`src/rtl/regfile_wport_arbiter.sv`:
```
// Write-port arbiter for the 2r1w zero-register register file: grants one of two
// val/rdy writeback sources per cycle, stages the winner, and flags read bypass hits.
// Build option: define REGFILE_WPORT_ARB_RR_EN for round-robin; default is fixed priority (requester 0 wins).
module regfile_wport_arbiter #(
    parameter int p_data_nbits = 32,
    parameter int p_addr_nbits = 5
) (
    input  logic                    clk,
    input  logic                    reset,
    input  logic                    req0_val,
    output logic                    req0_rdy,
    input  logic [p_addr_nbits-1:0] req0_addr,
    input  logic [p_data_nbits-1:0] req0_data,
    input  logic                    req1_val,
    output logic                    req1_rdy,
    input  logic [p_addr_nbits-1:0] req1_addr,
    input  logic [p_data_nbits-1:0] req1_data,
    output logic                    wr_en,
    output logic [p_addr_nbits-1:0] wr_addr,
    output logic [p_data_nbits-1:0] wr_data,
    input  logic [p_addr_nbits-1:0] rd_addr0,
    input  logic [p_addr_nbits-1:0] rd_addr1,
    output logic                    byp_hit0,
    output logic                    byp_hit1
);

    logic                    prio_s;
    logic                    gnt0_s;
    logic                    gnt1_s;
    logic                    xfer0_s;
    logic                    xfer1_s;
    logic                    xfer_s;
    logic [p_addr_nbits-1:0] win_addr_s;
    logic [p_data_nbits-1:0] win_data_s;

    logic                    stg_val_r;
    logic [p_addr_nbits-1:0] stg_addr_r;
    logic [p_data_nbits-1:0] stg_data_r;

`ifdef REGFILE_WPORT_ARB_RR_EN
    logic prio_r;

    // Round-robin pointer: after a transfer, favour the requester that did not win
    always_ff @(posedge clk or negedge reset) begin
        if (!reset) begin
            prio_r <= 1'b0;
        end else if (xfer_s) begin
            prio_r <= xfer0_s;
        end else begin
            prio_r <= prio_r;
        end
    end

    assign prio_s = prio_r;
`else
    assign prio_s = 1'b0;
`endif

    // Grants: a requester's rdy only looks at the other requester's val, never its own
    always_comb begin
        gnt0_s = 1'b1;
        gnt1_s = 1'b1;
        if (req1_val && prio_s) begin
            gnt0_s = 1'b0;
        end else begin
            gnt0_s = 1'b1;
        end
        if (req0_val && !prio_s) begin
            gnt1_s = 1'b0;
        end else begin
            gnt1_s = 1'b1;
        end
    end

    assign xfer0_s = req0_val && gnt0_s;
    assign xfer1_s = req1_val && gnt1_s;
    assign xfer_s  = xfer0_s || xfer1_s;

    // Winner payload selection
    always_comb begin
        win_addr_s = req1_addr;
        win_data_s = req1_data;
        if (xfer0_s) begin
            win_addr_s = req0_addr;
            win_data_s = req0_data;
        end else begin
            win_addr_s = req1_addr;
            win_data_s = req1_data;
        end
    end

    // Staging register: drains every cycle; x0 writes are accepted but never enabled
    always_ff @(posedge clk or negedge reset) begin
        if (!reset) begin
            stg_val_r  <= 1'b0;
            stg_addr_r <= {p_addr_nbits{1'b0}};
            stg_data_r <= {p_data_nbits{1'b0}};
        end else if (xfer_s) begin
            stg_val_r  <= (win_addr_s != {p_addr_nbits{1'b0}});
            stg_addr_r <= win_addr_s;
            stg_data_r <= win_data_s;
        end else begin
            stg_val_r  <= 1'b0;
            stg_addr_r <= stg_addr_r;
            stg_data_r <= stg_data_r;
        end
    end

    assign req0_rdy = gnt0_s;
    assign req1_rdy = gnt1_s;
    assign wr_en    = stg_val_r;
    assign wr_addr  = stg_addr_r;
    assign wr_data  = stg_data_r;
    assign byp_hit0 = stg_val_r && (rd_addr0 == stg_addr_r);
    assign byp_hit1 = stg_val_r && (rd_addr1 == stg_addr_r);

endmodule

```
`config.mk`:
```
export PLATFORM = ihp-sg13g2
export DESIGN_NAME = regfile_wport_arbiter
export DESIGN_NICKNAME = d
export VERILOG_FILES = /design/src/rtl/regfile_wport_arbiter.sv
export SDC_FILE = /design/constraint.sdc
export NUM_CORES = 1
export LEC_CHECK = 0
export BUFFER_PORTS_ARGS = -buffer_cell sg13g2_buf_2
export CORE_ASPECT_RATIO = 0.7
export CORE_MARGIN = 25
export CORE_UTILIZATION = 49
export CTS_CLUSTER_DIAMETER = 30
export DETAILED_ROUTE_END_ITERATION = 7
export PLACE_DENSITY = 0.87
export SLEW_MARGIN = 20
export SYNTH_ARGS = -nofsm -noshare
export SYNTH_HDL_FRONTEND = slang
export SYNTH_SLANG_ARGS = --single-unit
```
`constraint.sdc`:
```
create_clock -name clk -period 1.45 [get_ports clk]
set_input_delay 0.0725 -clock clk [delete_from_list [all_inputs] [get_ports clk]]
set_output_delay 0.0725 -clock clk [all_outputs]
set_load 0.01 [all_outputs]
```
==> impl_metrics.sql, run 1 <==
INSERT INTO impl_metrics (metric_group, metric, value, unit) VALUES
('outcome', 'status', 'completed', ''),
('final_layout', 'layout-drive-gt1-share', '36.6', '%'),
('worst_setup_path', 'timing.critical_path.cells', 'xor2_1, nor4_1, and3_1, buf_2', ''),
('timing', 'fin_crit_sh', '74.7', '%'),
('power_and_ir_drop', 'power_frac_seq', '64.6', '%'),
('timing', 'max_fanout_violation_count', '0', ''),
('final_layout', 'fillCellCount', '345', ''),
('detailed_routing', 'routed-wl-metal3', '5150', 'um'),
('grt', 'grt_pass1_vias', '2185', ''),
('die', 'die_x', '154', 'um'),
('worst_setup_path', 'cp_num_cells', '4', ''),
('worst_setup_path', 'crit_arrival', '1.01', 'ns'),
('logic_synthesis', 'syn-mean-instance-area', '16.4', 'um2'),
('power_and_ir_drop', 'netSwitchingPower', '0.440', 'mW'),
('logic_synthesis', 'post-synth-top-area-cell', 'sg13g2_dfrbpq_1', ''),
('detailed_routing', 'drt.antenna.violating_nets', '0', ''),
('detailed_routing', 'drcViolationCount', '0', ''),
('clock_tree', 'cts_tree', 'done', ''),
('worst_setup_path', 'cp_max_fo', '4', ''),
('min_path', 'hold_depth', '3', ''),
('timing', 'final_critical_path_setup_slack', '0.367', 'ns'),
('die', 'num_rows', '18', ''),
('clock_tree', 'clk_transition_reported_paths', '0.04', 'ns'),
('die', 'tapCellCount', '0', ''),
('power_and_ir_drop', 'clkPwrFrac', '19.0', '%'),
('logic_synthesis', 'yosys.cell_count.top_type', 'sg13g2_o21ai_1', ''),
('flow_run', 'cap_violations', '0', ''),
('power_and_ir_drop', 'power_switching_share', '18.5', '%'),
('clock_tree', 'cts_max_path_buffers', '2', ''),
('timing', 'min_period', '1.08', 'ns'),
('clock_tree', 'cts_buffers', '9', ''),
('timing', 'clock_skew', '0', 'ns'),
('worst_setup_path', 'critical_path_buf_inv_count', '1', ''),
('detailed_routing', 'metal4_wirelength', '119', 'um'),
('final_layout', 'flow.area_growth_from_synthesis', '36.2', '%'),
('detailed_routing', 'vias_after_detailed_routing', '2031', ''),
('final_layout', 'layout.core_utilization', '71.5', '%'),
('timing', 'fin_max_slew_vios', '0', ''),
('logic_synthesis', 'yosysSeqAreaShare', '50.5', '%'),
('final_layout', 'nets', '471', ''),
('grt', 'antenna_found_initial', '0', ''),
('power_and_ir_drop', 'power.density', '474', 'mW/mm2'),
('logic_synthesis', 'synth.lib_cells_used.distinct', '16', ''),
('detailed_routing', 'drt_pass1_iterations', '4', ''),
('detailed_routing', 'route.detailed.vias_per_inst', '5.30', ''),
('worst_setup_path', 'start_kind', 'flop', ''),
('worst_setup_path', 'timing_worst_setup_path_type', 'reg -> out', ''),
('die', 'die_y', '123', 'um'),
('logic_synthesis', 'synth.top_cell.area_share', '50.5', '%'),
('power_and_ir_drop', 'power.internal', '1.94', 'mW'),
('logic_synthesis', 'synth_fp_nets', '313', ''),
('die', 'floorplan.die_area', '0.0188', 'mm2'),
('timing', 'finalSetupViolCount', '0', ''),
('logic_synthesis', 'synthesis.yosys.warnings', '1', ''),
('logic_synthesis', 'synth.top_cells.by_count', 'sg13g2_o21ai_1 (40), sg13g2_dfrbpq_1 (38), sg13g2_a21oi_1 (37), sg13g2_nand2_1 (37), sg13g2_nor2b_1 (37)', ''),
('final_layout', 'antenna_cells', '0', ''),
('detailed_routing', 'routed_wl', '10500', 'um'),
('worst_setup_path', 'library_cell_contributing_the_largest_single_delay_on_the_critical_path', 'sg13g2_dfrbpq_1', ''),
('logic_synthesis', 'synth_cells', '225', ''),
('detailed_routing', 'drt_iter0_markers', '137', ''),
('place', 'port_buffers', '128', ''),
('timing', 'timing.max_slew.rel_slack', '91.2', '%'),
('timing', 'finalHoldViolCount', '0', ''),
('worst_setup_path', 'crit_family', 'simple AND/OR/NAND/NOR gates', ''),
('grt', 'grt_first_pass_wirelength', '15200', 'um'),
('worst_setup_path', 'worstSetupEndpointType', 'output pin', ''),
('timing', 'hold_ws', '0.0124', 'ns'),
('clock_tree', 'cts_htree_levels', '3', ''),
('detailed_routing', 'maxUsedRoutingLayer', 'Metal4', ''),
('power_and_ir_drop', 'share_comb_of_total_power', '16.3', '%'),
('place', 'place_ws', '0.590', 'ns');
==> state kept, by name (all words and copies together) (netlist names) <==
register,count
wr_addr,5
wr_data,32
wr_en,1
==> metal layers <==
layer,vias up,global-route usage [%]
Metal1,1101,-
Metal2,905,16.2
Metal3,25,13.7
Metal4,0,0
Metal5,-,0
==> tightest hold or removal path, cell delays in order <==
cell and delay (ns):
sg13g2_buf_2 0.06, sg13g2_nand2_1 0.04, sg13g2_o21ai_1 0.04
==> placed cells by master (no fill, tap or decap), drive strengths merged, types with 3 or more instances in the layout <==
cell type | Yosys | routed
nand2 | 37 | 37
xor2 | 8 | 8
dfrbpq | 38 | 38
a21oi | 37 | 37
buf | 18 | 169
inv | 1 | 3
nor2b | 37 | 37
dlygate4sd3 | 0 | 5
o21ai | 40 | 40
==> cell type report <==
class	count	area (um2)	area share [%]
clock inverters	2	10.9	0.217
multi-input cells	167	1520	30.4
tie cells	1	7.26	0.145
flip-flops and latches	38	1860	37.1
repair buffers	165	1480	29.5
inverters	1	5.44	0.108
clock buffers	9	131	2.60
==> logic make-up after synthesis <==
group                     share of synthesized area [%]
AOI/OAI and AO/OA                                  18.9
xor gates and xnor gates                           3.94
DFF                                                50.5
buffers and inverters                              7.97
other                                             0.197
and+or+nand+nor                                    18.5
==> power by group through the flow <==
stage / clock network, mW / logic, mW / registers (mW)
after CTS: 0.467 / 0.381 / 1.54
after floorplan: 0 / 0.172 / 1.56
after global routing: 0.513 / 0.425 / 1.54
after global placement: 0 / 0.371 / 1.55
after detailed placement: 0 / 0.379 / 1.55
final: 0.453 / 0.389 / 1.54
==> worst paths after layout <==
kind,from,endpoint,slack (ns)
max,wr_addr[1],byp_hit0,0.37
min,req0_data[15],wr_data[15],0.01
max reg2reg,wr_addr[1],wr_addr[1],0.82
min reg2reg,wr_data[18],wr_data[18],0.38
max in group asynchronous,reset,wr_data[25],0.91
min in group asynchronous,reset,wr_data[0],0.10
==> stage by stage <==
stage          instances  instance area (um2)
2_1_floorplan        225                 3690
3_3_place_gp         367                 4800
3_5_place_dp         367                 4800
4_1_cts              378                 4940
5_1_grt              383                 5020
6_report             383                 5020
==> what timing repair did <==
action,4_1_cts,5_1_grt
hold buffers,0,5
hold endpoints to repair,0,5
setup buffers,0,0
(Power assumes the default switching activity.)
==> inputs of run 2 (changes only) <==
Settings changed: ABC_AREA set to 1, CORE_UTILIZATION 49 to 41, PLACE_DENSITY 0.87 to 0.78.
Clock period 1.45 ns to 0.9 ns, I/O delays scaled along.
==> run 2 against run 1 <==
Compared with the run above: first-iteration DRC count fell by 18%; hold slack improved by 0.0026 ns; sequential share of layout area fell by 2.2 points; sequential cell count did not move; clock-buffer cell count did not move; the run now ends with setup timing unresolved; cell count rose by 8.4%; critical path type unchanged; die area rose by 10%; sequential power rose by 62%; global-route usage fell by 0.63 points; via count barely moved.
==> impl_metrics.sql, run 2 <==
INSERT INTO impl_metrics (metric_group, metric, value, unit) VALUES
('clock_tree', 'sinks_on_the_clock_net', '38', ''),
('clock_tree', 'cts_buffers', '9', ''),
('detailed_routing', 'route.detailed.vias_per_inst', '4.90', ''),
('logic_synthesis', 'synth.top_cells.by_count', 'sg13g2_nand2_1 (98), sg13g2_dfrbpq_1 (38), sg13g2_nand3_1 (32)', ''),
('final_layout', 'largest_register_ff_count', '32', ''),
('logic_synthesis', 'synth.lib_cells_used.distinct', '21', ''),
('clock_tree', 'worstSkewPairLatency', '0.22', 'ns'),
('grt', 'grt_pass1_vias', '2181', ''),
('detailed_routing', 'wl_per_cell', '25.4', 'um'),
('flow_run', 'cap_violations', '0', ''),
('power_and_ir_drop', 'irDropWorstVdd', '8.55', 'mV'),
('timing', 'min_period', '0.908', 'ns'),
('grt', 'grt_first_pass_wirelength', '15200', 'um'),
('die', 'die_x', '162', 'um'),
('power_and_ir_drop', 'power.density', '724', 'mW/mm2'),
('place', 'dpl.hpwl', '8760', 'um'),
('final_layout', 'layout.core_utilization', '63.6', '%'),
('detailed_routing', 'routed_wl', '10500', 'um'),
('final_layout', 'nets', '503', ''),
('power_and_ir_drop', 'netSwitchingPower', '0.708', 'mW'),
('die', 'initial_utilization', '42.6', '%'),
('power_and_ir_drop', 'power_frac_seq', '64.4', '%'),
('power_and_ir_drop', 'power.internal', '3.17', 'mW'),
('logic_synthesis', 'synthesis.yosys.warnings', '1', ''),
('final_layout', 'area.sequential', '0.00187', 'mm2'),
('worst_setup_path', 'cp_max_fo', '4', ''),
('logic_synthesis', 'syn-mean-instance-area', '15.3', 'um2'),
('die', 'floorplan.die_area', '0.0208', 'mm2'),
('power_and_ir_drop', 'cellLeakagePower', '232', 'nW'),
('logic_synthesis', 'synth_cells', '234', ''),
('die', 'floorplan.core_area', '0.00842', 'mm2'),
('clock_tree', 'cts_tree', 'done', ''),
('timing', 'grt_setup_unrepaired', 'true', ''),
('logic_synthesis', 'post-synth-top-area-cell', 'sg13g2_dfrbpq_1', ''),
('timing', 'hold_ws', '0.0151', 'ns'),
('timing', 'finalSetupViolCount', '1', ''),
('place', 'port_buffers', '128', ''),
('timing', 'fin_crit_sh', '101', '%'),
('power_and_ir_drop', 'share_comb_of_total_power', '16.9', '%'),
('outcome', 'status', 'finished with violations', ''),
('worst_setup_path', 'start_kind', 'flop', ''),
('timing', 'maxClockFrequency', '1.10', 'GHz'),
('timing', 'timing.setup.tns', '-0.00783', 'ns'),
('die', 'die_y', '128', 'um'),
('worst_setup_path', 'critPathRequiredTime', '0.85', 'ns'),
('power_and_ir_drop', 'power_switching_share', '18.3', '%'),
('detailed_routing', 'drt_pass1_iterations', '4', ''),
('place', 'gp_congestion', '0.593', ''),
('detailed_routing', 'drt_iter0_markers', '113', ''),
('logic_synthesis', 'synth_top_cells_by_area', 'sg13g2_dfrbpq_1 (52%), sg13g2_nand2_1 (20%), sg13g2_nand3_1 (8.1%)', ''),
('min_path', 'worst_hold_path_type', 'in -> reg', ''),
('logic_synthesis', 'dominantRegCellSynth', 'sg13g2_dfrbpq_1', ''),
('final_layout', 'number_of_cells_in_the_finished_layout_apart_from_fillers', '415', ''),
('final_layout', 'most-common-layout-cells', 'sg13g2_buf_2 (129), sg13g2_nand2_1 (98), sg13g2_dfrbpq_1 (34)', ''),
('logic_synthesis', 'yosys.cell_count.top_type', 'sg13g2_nand2_1', ''),
('detailed_routing', 'vias_after_detailed_routing', '2032', ''),
('timing', 'finalHoldViolCount', '0', ''),
('timing', 'timing.max_slew.rel_slack', '91.4', '%'),
('timing', 'final_critical_path_setup_slack', '-0.00783', 'ns'),
('detailed_routing', 'drcViolationCount', '0', ''),
('timing', 'fin_max_slew_vios', '0', ''),
('clock_tree', 'cts_htree_levels', '3', ''),
('logic_synthesis', 'synthesis.area', '0.00359', 'mm2'),
('place', 'place_ws', '0.127', 'ns'),
('final_layout', 'multiInputGateArea', '0.00148', 'mm2'),
('grt', 'grt_overflow_total', '0', ''),
('clock_tree', 'root_buffer', 'sg13g2_buf_4', ''),
('die', 'num_rows', '20', ''),
('grt', 'grtUsageTotal', '6.81', '%'),
('final_layout', 'layout_commonest_cell', 'sg13g2_buf_2', ''),
('timing', 'timing_worst_slew_pin_value', '0.215', 'ns'),
('outcome', 'failed_checks', 'setup timing', ''),
('final_layout', 'flow.area_growth_from_synthesis', '49.3', '%'),
('logic_synthesis', 'synth.top_cell.area_share', '51.9', '%'),
('power_and_ir_drop', 'clkPwrFrac', '18.7', '%'),
('place', 'dp.cells', '377', ''),
('logic_synthesis', 'synth_fp_nets', '322', ''),
('logic_synthesis', 'yosysSeqAreaShare', '51.9', '%'),
('final_layout', 'fillCellCount', '440', ''),
('die', 'tapCellCount', '0', ''),
('grt', 'antenna_found_initial', '0', ''),
('clock_tree', 'clk_transition_reported_paths', '0.04', 'ns'),
('final_layout', 'antenna_cells', '0', ''),
('final_layout', 'layout-drive-gt1-share', '38.6', '%'),
('worst_setup_path', 'crit_arrival', '0.86', 'ns'),
('worst_setup_path', 'timing_worst_setup_path_type', 'reg -> out', ''),
('timing', 'max_fanout_violation_count', '0', ''),
('die', 'num_io_pins', '130', ''),
('clock_tree', 'cts_max_path_buffers', '2', ''),
('grt', 'grt_max_degree', '9', ''),
('worst_setup_path', 'worstSetupEndpointType', 'output pin', ''),
('logic_synthesis', 'synth.ff_latch_count', '38', ''),
('detailed_routing', 'drt.antenna.violating_nets', '0', ''),
('timing', 'clock_skew', '0', 'ns');
## run 2: cell families (layout without fill, tap and decap cells)
kind of cell | after synthesis | count (layout) | synth area share, %
DFF | 38 | 38 | 51.9
other | 1 | 1 | 0.202
buffers and inverters | 19 | 200 | 6.67
and+or+nand+nor | 159 | 159 | 35.7
muxes | 2 | 2 | 1.01
xor gates and xnor gates | 4 | 4 | 1.62
AOI/OAI and AO/OA | 11 | 11 | 2.88
## run 2: path summary, 6_finish.rpt
| check | slack, ns | startpoint | cells past startpoint | endpoint |
|---|---|---|---|---|
| max | -0.008 | wr_addr[3] | 5 | byp_hit1 |
| min | 0.02 | req1_data[16] | 3 | wr_data[16] |
| max reg2reg | 0.41 | wr_addr[0] | 2 | wr_addr[0] |
| min reg2reg | 0.31 | wr_data[5] | 2 | wr_data[5] |
| max in group asynchronous | 0.56 | reset | 2 | wr_en |
| min in group asynchronous | 0.17 | reset | 2 | wr_data[17] |
## run 2: cell type report
type | count | area share, %
Clock inverter | 2 | 0.203
Inverter | 8 | 0.948
Multi-Input combinational cell | 176 | 27.7
Sequential cell | 38 | 34.9
Timing Repair Buffer | 181 | 33.7
Clock buffer | 9 | 2.44
Tie cell | 1 | 0.135
## run 2: stage by stage
step | area (um2) | total power, mW
after floorplan | 3590 | 2.76
after global placement | 4800 | 3.09
after detailed placement | 4800 | 3.10
after CTS | 5250 | 3.89
after global routing | 5360 | 4.05
final | 5360 | 3.88
## run 2: critical path, cell delays in order (launching register included)
cell	delay [ns]
sg13g2_dfrbpq_2	0.20
sg13g2_xor2_1	0.10
sg13g2_nor2_2	0.08
sg13g2_nand3_1	0.09
sg13g2_nor2b_1	0.08
sg13g2_buf_2	0.10
## run 2: repair_timing
action	in CTS	in global routing
setup endpoints to repair	2	2
gates resized for setup	6	1
pin swaps	2	2
hold buffers	17	6
endpoints found under the hold margin	17	5
setup buffers	3	1
## run 2: routing by layer
layer | routed length, um | share of wire [%] | global-route usage [%] | vias to the layer above
Metal1 | - | - | - | 1134
Metal2 | 5180 | 49 | 15.5 | 868
Metal3 | 5190 | 49 | 12.1 | 30
Metal4 | 162 | 1.5 | 0 | 0
Metal5 | 0 | 0 | 0 | -
## run 2: power by group through the flow
| stage | sequential (mW) | clock, mW | combinational [mW] |
|---|---|---|---|
| global route | 2.51 | 0.820 | 0.724 |
| global placement | 2.51 | 0 | 0.574 |
| floorplan | 2.54 | 0 | 0.219 |
| finish | 2.50 | 0.724 | 0.654 |
| detailed placement | 2.51 | 0 | 0.586 |
| CTS | 2.50 | 0.755 | 0.639 |
==> inputs of run 3 (changes only) <==
Settings changed: RECOVER_POWER set to 100.
==> run 3 against run 2 <==
Compared with the run above: the flow still finishes with violations (setup timing); hold slack is essentially flat; combinational power about the same; final area is 0.24% lower; via count about the same; largest power group unchanged; largest cell class unchanged; die area unchanged; register-to-register slack about the same.
==> impl_metrics.sql, run 3 (synthesis gave the netlist of run 2 again) <==
INSERT INTO impl_metrics (metric_group, metric, value, unit) VALUES
('final_layout', 'flow.area_growth_from_synthesis', '48.9', '%'),
('timing', 'finalHoldViolCount', '0', ''),
('clock_tree', 'root_buffer', 'sg13g2_buf_4', ''),
('flow_run', 'cap_violations', '0', ''),
('detailed_routing', 'routed_wl', '10500', 'um'),
('power_and_ir_drop', 'power_frac_seq', '64.5', '%'),
('timing', 'timing_worst_slew_pin_value', '0.215', 'ns'),
('place', 'port_buffers', '128', ''),
('final_layout', 'layout-drive-gt1-share', '37.3', '%'),
('place', 'dpl.hpwl', '8760', 'um'),
('power_and_ir_drop', 'share_comb_of_total_power', '16.8', '%'),
('worst_setup_path', 'library_cell_contributing_the_largest_single_delay_on_the_critical_path', 'sg13g2_dfrbpq_2', ''),
('detailed_routing', 'wl_per_cell', '25.4', 'um'),
('power_and_ir_drop', 'power_switching_share', '18.3', '%'),
('grt', 'grt_max_degree', '9', ''),
('power_and_ir_drop', 'p_total', '3.87', 'mW'),
('detailed_routing', 'vias_after_detailed_routing', '2031', ''),
('timing', 'grt_setup_unrepaired', 'true', ''),
('die', 'die_y', '128', 'um'),
('power_and_ir_drop', 'power.density', '725', 'mW/mm2'),
('die', 'initial_utilization', '42.6', '%'),
('grt', 'grt_pass1_vias', '2181', ''),
('timing', 'max_fanout_violation_count', '0', ''),
('worst_setup_path', 'crit_arrival', '0.86', 'ns'),
('outcome', 'failed_checks', 'setup timing', ''),
('detailed_routing', 'drcViolationCount', '0', ''),
('worst_setup_path', 'critical-path-max-stage-delay', '0.20', 'ns'),
('final_layout', 'layout_commonest_cell', 'sg13g2_buf_2', ''),
('timing', 'min_period', '0.908', 'ns'),
('grt', 'grt_overflow_total', '0', ''),
('worst_setup_path', 'timing_worst_setup_path_type', 'reg -> out', ''),
('detailed_routing', 'drt.antenna.violating_nets', '0', ''),
('worst_setup_path', 'cp_max_fo', '4', ''),
('final_layout', 'nets', '503', ''),
('detailed_routing', 'route.detailed.vias_per_inst', '4.89', ''),
('grt', 'grtUsageTotal', '6.81', '%'),
('timing', 'final_critical_path_setup_slack', '-0.00783', 'ns'),
('final_layout', 'postLayoutCellArea', '0.00535', 'mm2'),
('die', 'num_rows', '20', ''),
('clock_tree', 'cts_max_path_buffers', '2', ''),
('power_and_ir_drop', 'cellLeakagePower', '232', 'nW'),
('min_path', 'worst_hold_path_type', 'in -> reg', ''),
('clock_tree', 'cts_tree', 'done', ''),
('outcome', 'status', 'finished with violations', ''),
('timing', 'finalSetupViolCount', '1', ''),
('place', 'gp_congestion', '0.593', ''),
('die', 'floorplan.core_area', '0.00842', 'mm2'),
('clock_tree', 'worstSkewPairLatency', '0.22', 'ns'),
('worst_setup_path', 'worstSetupEndpointType', 'output pin', ''),
('die', 'tapCellCount', '0', ''),
('timing', 'maxClockFrequency', '1.10', 'GHz'),
('worst_setup_path', 'critPathRequiredTime', '0.85', 'ns'),
('timing', 'fin_max_slew_vios', '0', ''),
('grt', 'antenna_found_initial', '0', ''),
('final_layout', 'most-common-layout-cells', 'sg13g2_buf_2 (126), sg13g2_nand2_1 (100), sg13g2_dfrbpq_1 (34)', ''),
('detailed_routing', 'drt_pass1_iterations', '4', ''),
('clock_tree', 'clk_transition_reported_paths', '0.04', 'ns'),
('timing', 'timing.setup.tns', '-0.00783', 'ns'),
('final_layout', 'antenna_cells', '0', ''),
('clock_tree', 'cts_buffers', '9', ''),
('detailed_routing', 'drt_iter0_markers', '114', ''),
('place', 'placement.cell_area', '0.00480', 'mm2'),
('timing', 'fin_crit_sh', '101', '%'),
('power_and_ir_drop', 'clkPwrFrac', '18.7', '%'),
('die', 'floorplan.die_area', '0.0208', 'mm2'),
('grt', 'grt_first_pass_wirelength', '15200', 'um'),
('power_and_ir_drop', 'netSwitchingPower', '0.708', 'mW'),
('power_and_ir_drop', 'power.internal', '3.17', 'mW'),
('final_layout', 'largest_register_ff_count', '32', ''),
('die', 'die_x', '162', 'um'),
('clock_tree', 'cts_htree_levels', '3', ''),
('clock_tree', 'sinks_on_the_clock_net', '38', ''),
('timing', 'timing.max_slew.rel_slack', '91.4', '%'),
('power_and_ir_drop', 'irDropWorstVdd', '8.53', 'mV'),
('die', 'num_io_pins', '130', ''),
('worst_setup_path', 'timing.critical_path.cells', 'xor2_1, nor2_2, nand3_1, nor2b_1, buf_2', ''),
('timing', 'clock_skew', '0', 'ns'),
('worst_setup_path', 'start_kind', 'flop', '');
run 3: power by group through the flow:
stage / logic, mW / clock network (mW) / registers, mW
2_1_floorplan: 0.219 / 0 / 2.54
3_3_place_gp: 0.574 / 0 / 2.51
3_5_place_dp: 0.586 / 0 / 2.51
4_1_cts: 0.639 / 0.755 / 2.50
5_1_grt: 0.721 / 0.820 / 2.51
6_report: 0.652 / 0.724 / 2.50
run 3: critical path, delay by kind of cell (launching register included):
family / cells / cell delay (ns)
xor+xnor: 1 / 0.10
buf+inv: 1 / 0.10
flops: 1 / 0.20
simple gates: 3 / 0.25
run 3: area by class of cell:
| cell class | count | area (um2) |
|---|---|---|
| Tie cell | 1 | 7.26 |
| Clock inverter | 2 | 10.9 |
| Clock buffer | 9 | 131 |
| Inverter | 8 | 50.8 |
| Timing Repair Buffer | 181 | 1800 |
| Sequential cell | 38 | 1870 |
| Multi-Input combinational cell | 176 | 1480 |
| Fill cell | 444 | 3070 |
run 3: per-stage QoR:
step / hold WS (ns) / instances / worst slack (ns) / util (%)
2_1_floorplan: 0.141 / 234 / 0.310 / -
3_3_place_gp: 0.229 / 377 / 0.163 / 57.0
3_5_place_dp: 0.233 / 377 / 0.127 / 57.0
4_1_cts: 0.00167 / 408 / -0.0244 / 62.3
5_1_grt: 0.000357 / 415 / -0.0869 / 63.5
6_report: 0.0151 / 415 / -0.00783 / 63.5
run 3: worst paths after layout:
kind,end,slack (ns),start,depth (start not counted)
max in group asynchronous,wr_en,0.50,reset,2
max reg2reg,wr_addr[0],0.41,wr_addr[0],2
min in group asynchronous,wr_data[17],0.23,reset,2
min reg2reg,wr_data[5],0.31,wr_data[5],2
min,wr_data[16],0.02,req1_data[16],3
max,byp_hit1,-0.008,wr_addr[3],5
run 3: what timing repair did:
| action | in CTS | in global routing |
|---|---|---|
| resized for setup | 6 | 1 |
| hold buffers | 17 | 6 |
| hold endpoints to repair | 17 | 5 |
| pin swaps | 2 | 2 |
| setup buffers | 3 | 1 |
| endpoints found under the setup margin | 2 | 2 |
run 3: routing by layer:
metal	GRT usage, %	vias up	wire, um
Metal1	-	1133	-
Metal2	15.5	870	5220
Metal3	12.1	28	5180
Metal4	0	0	132
Metal5	0	-	0
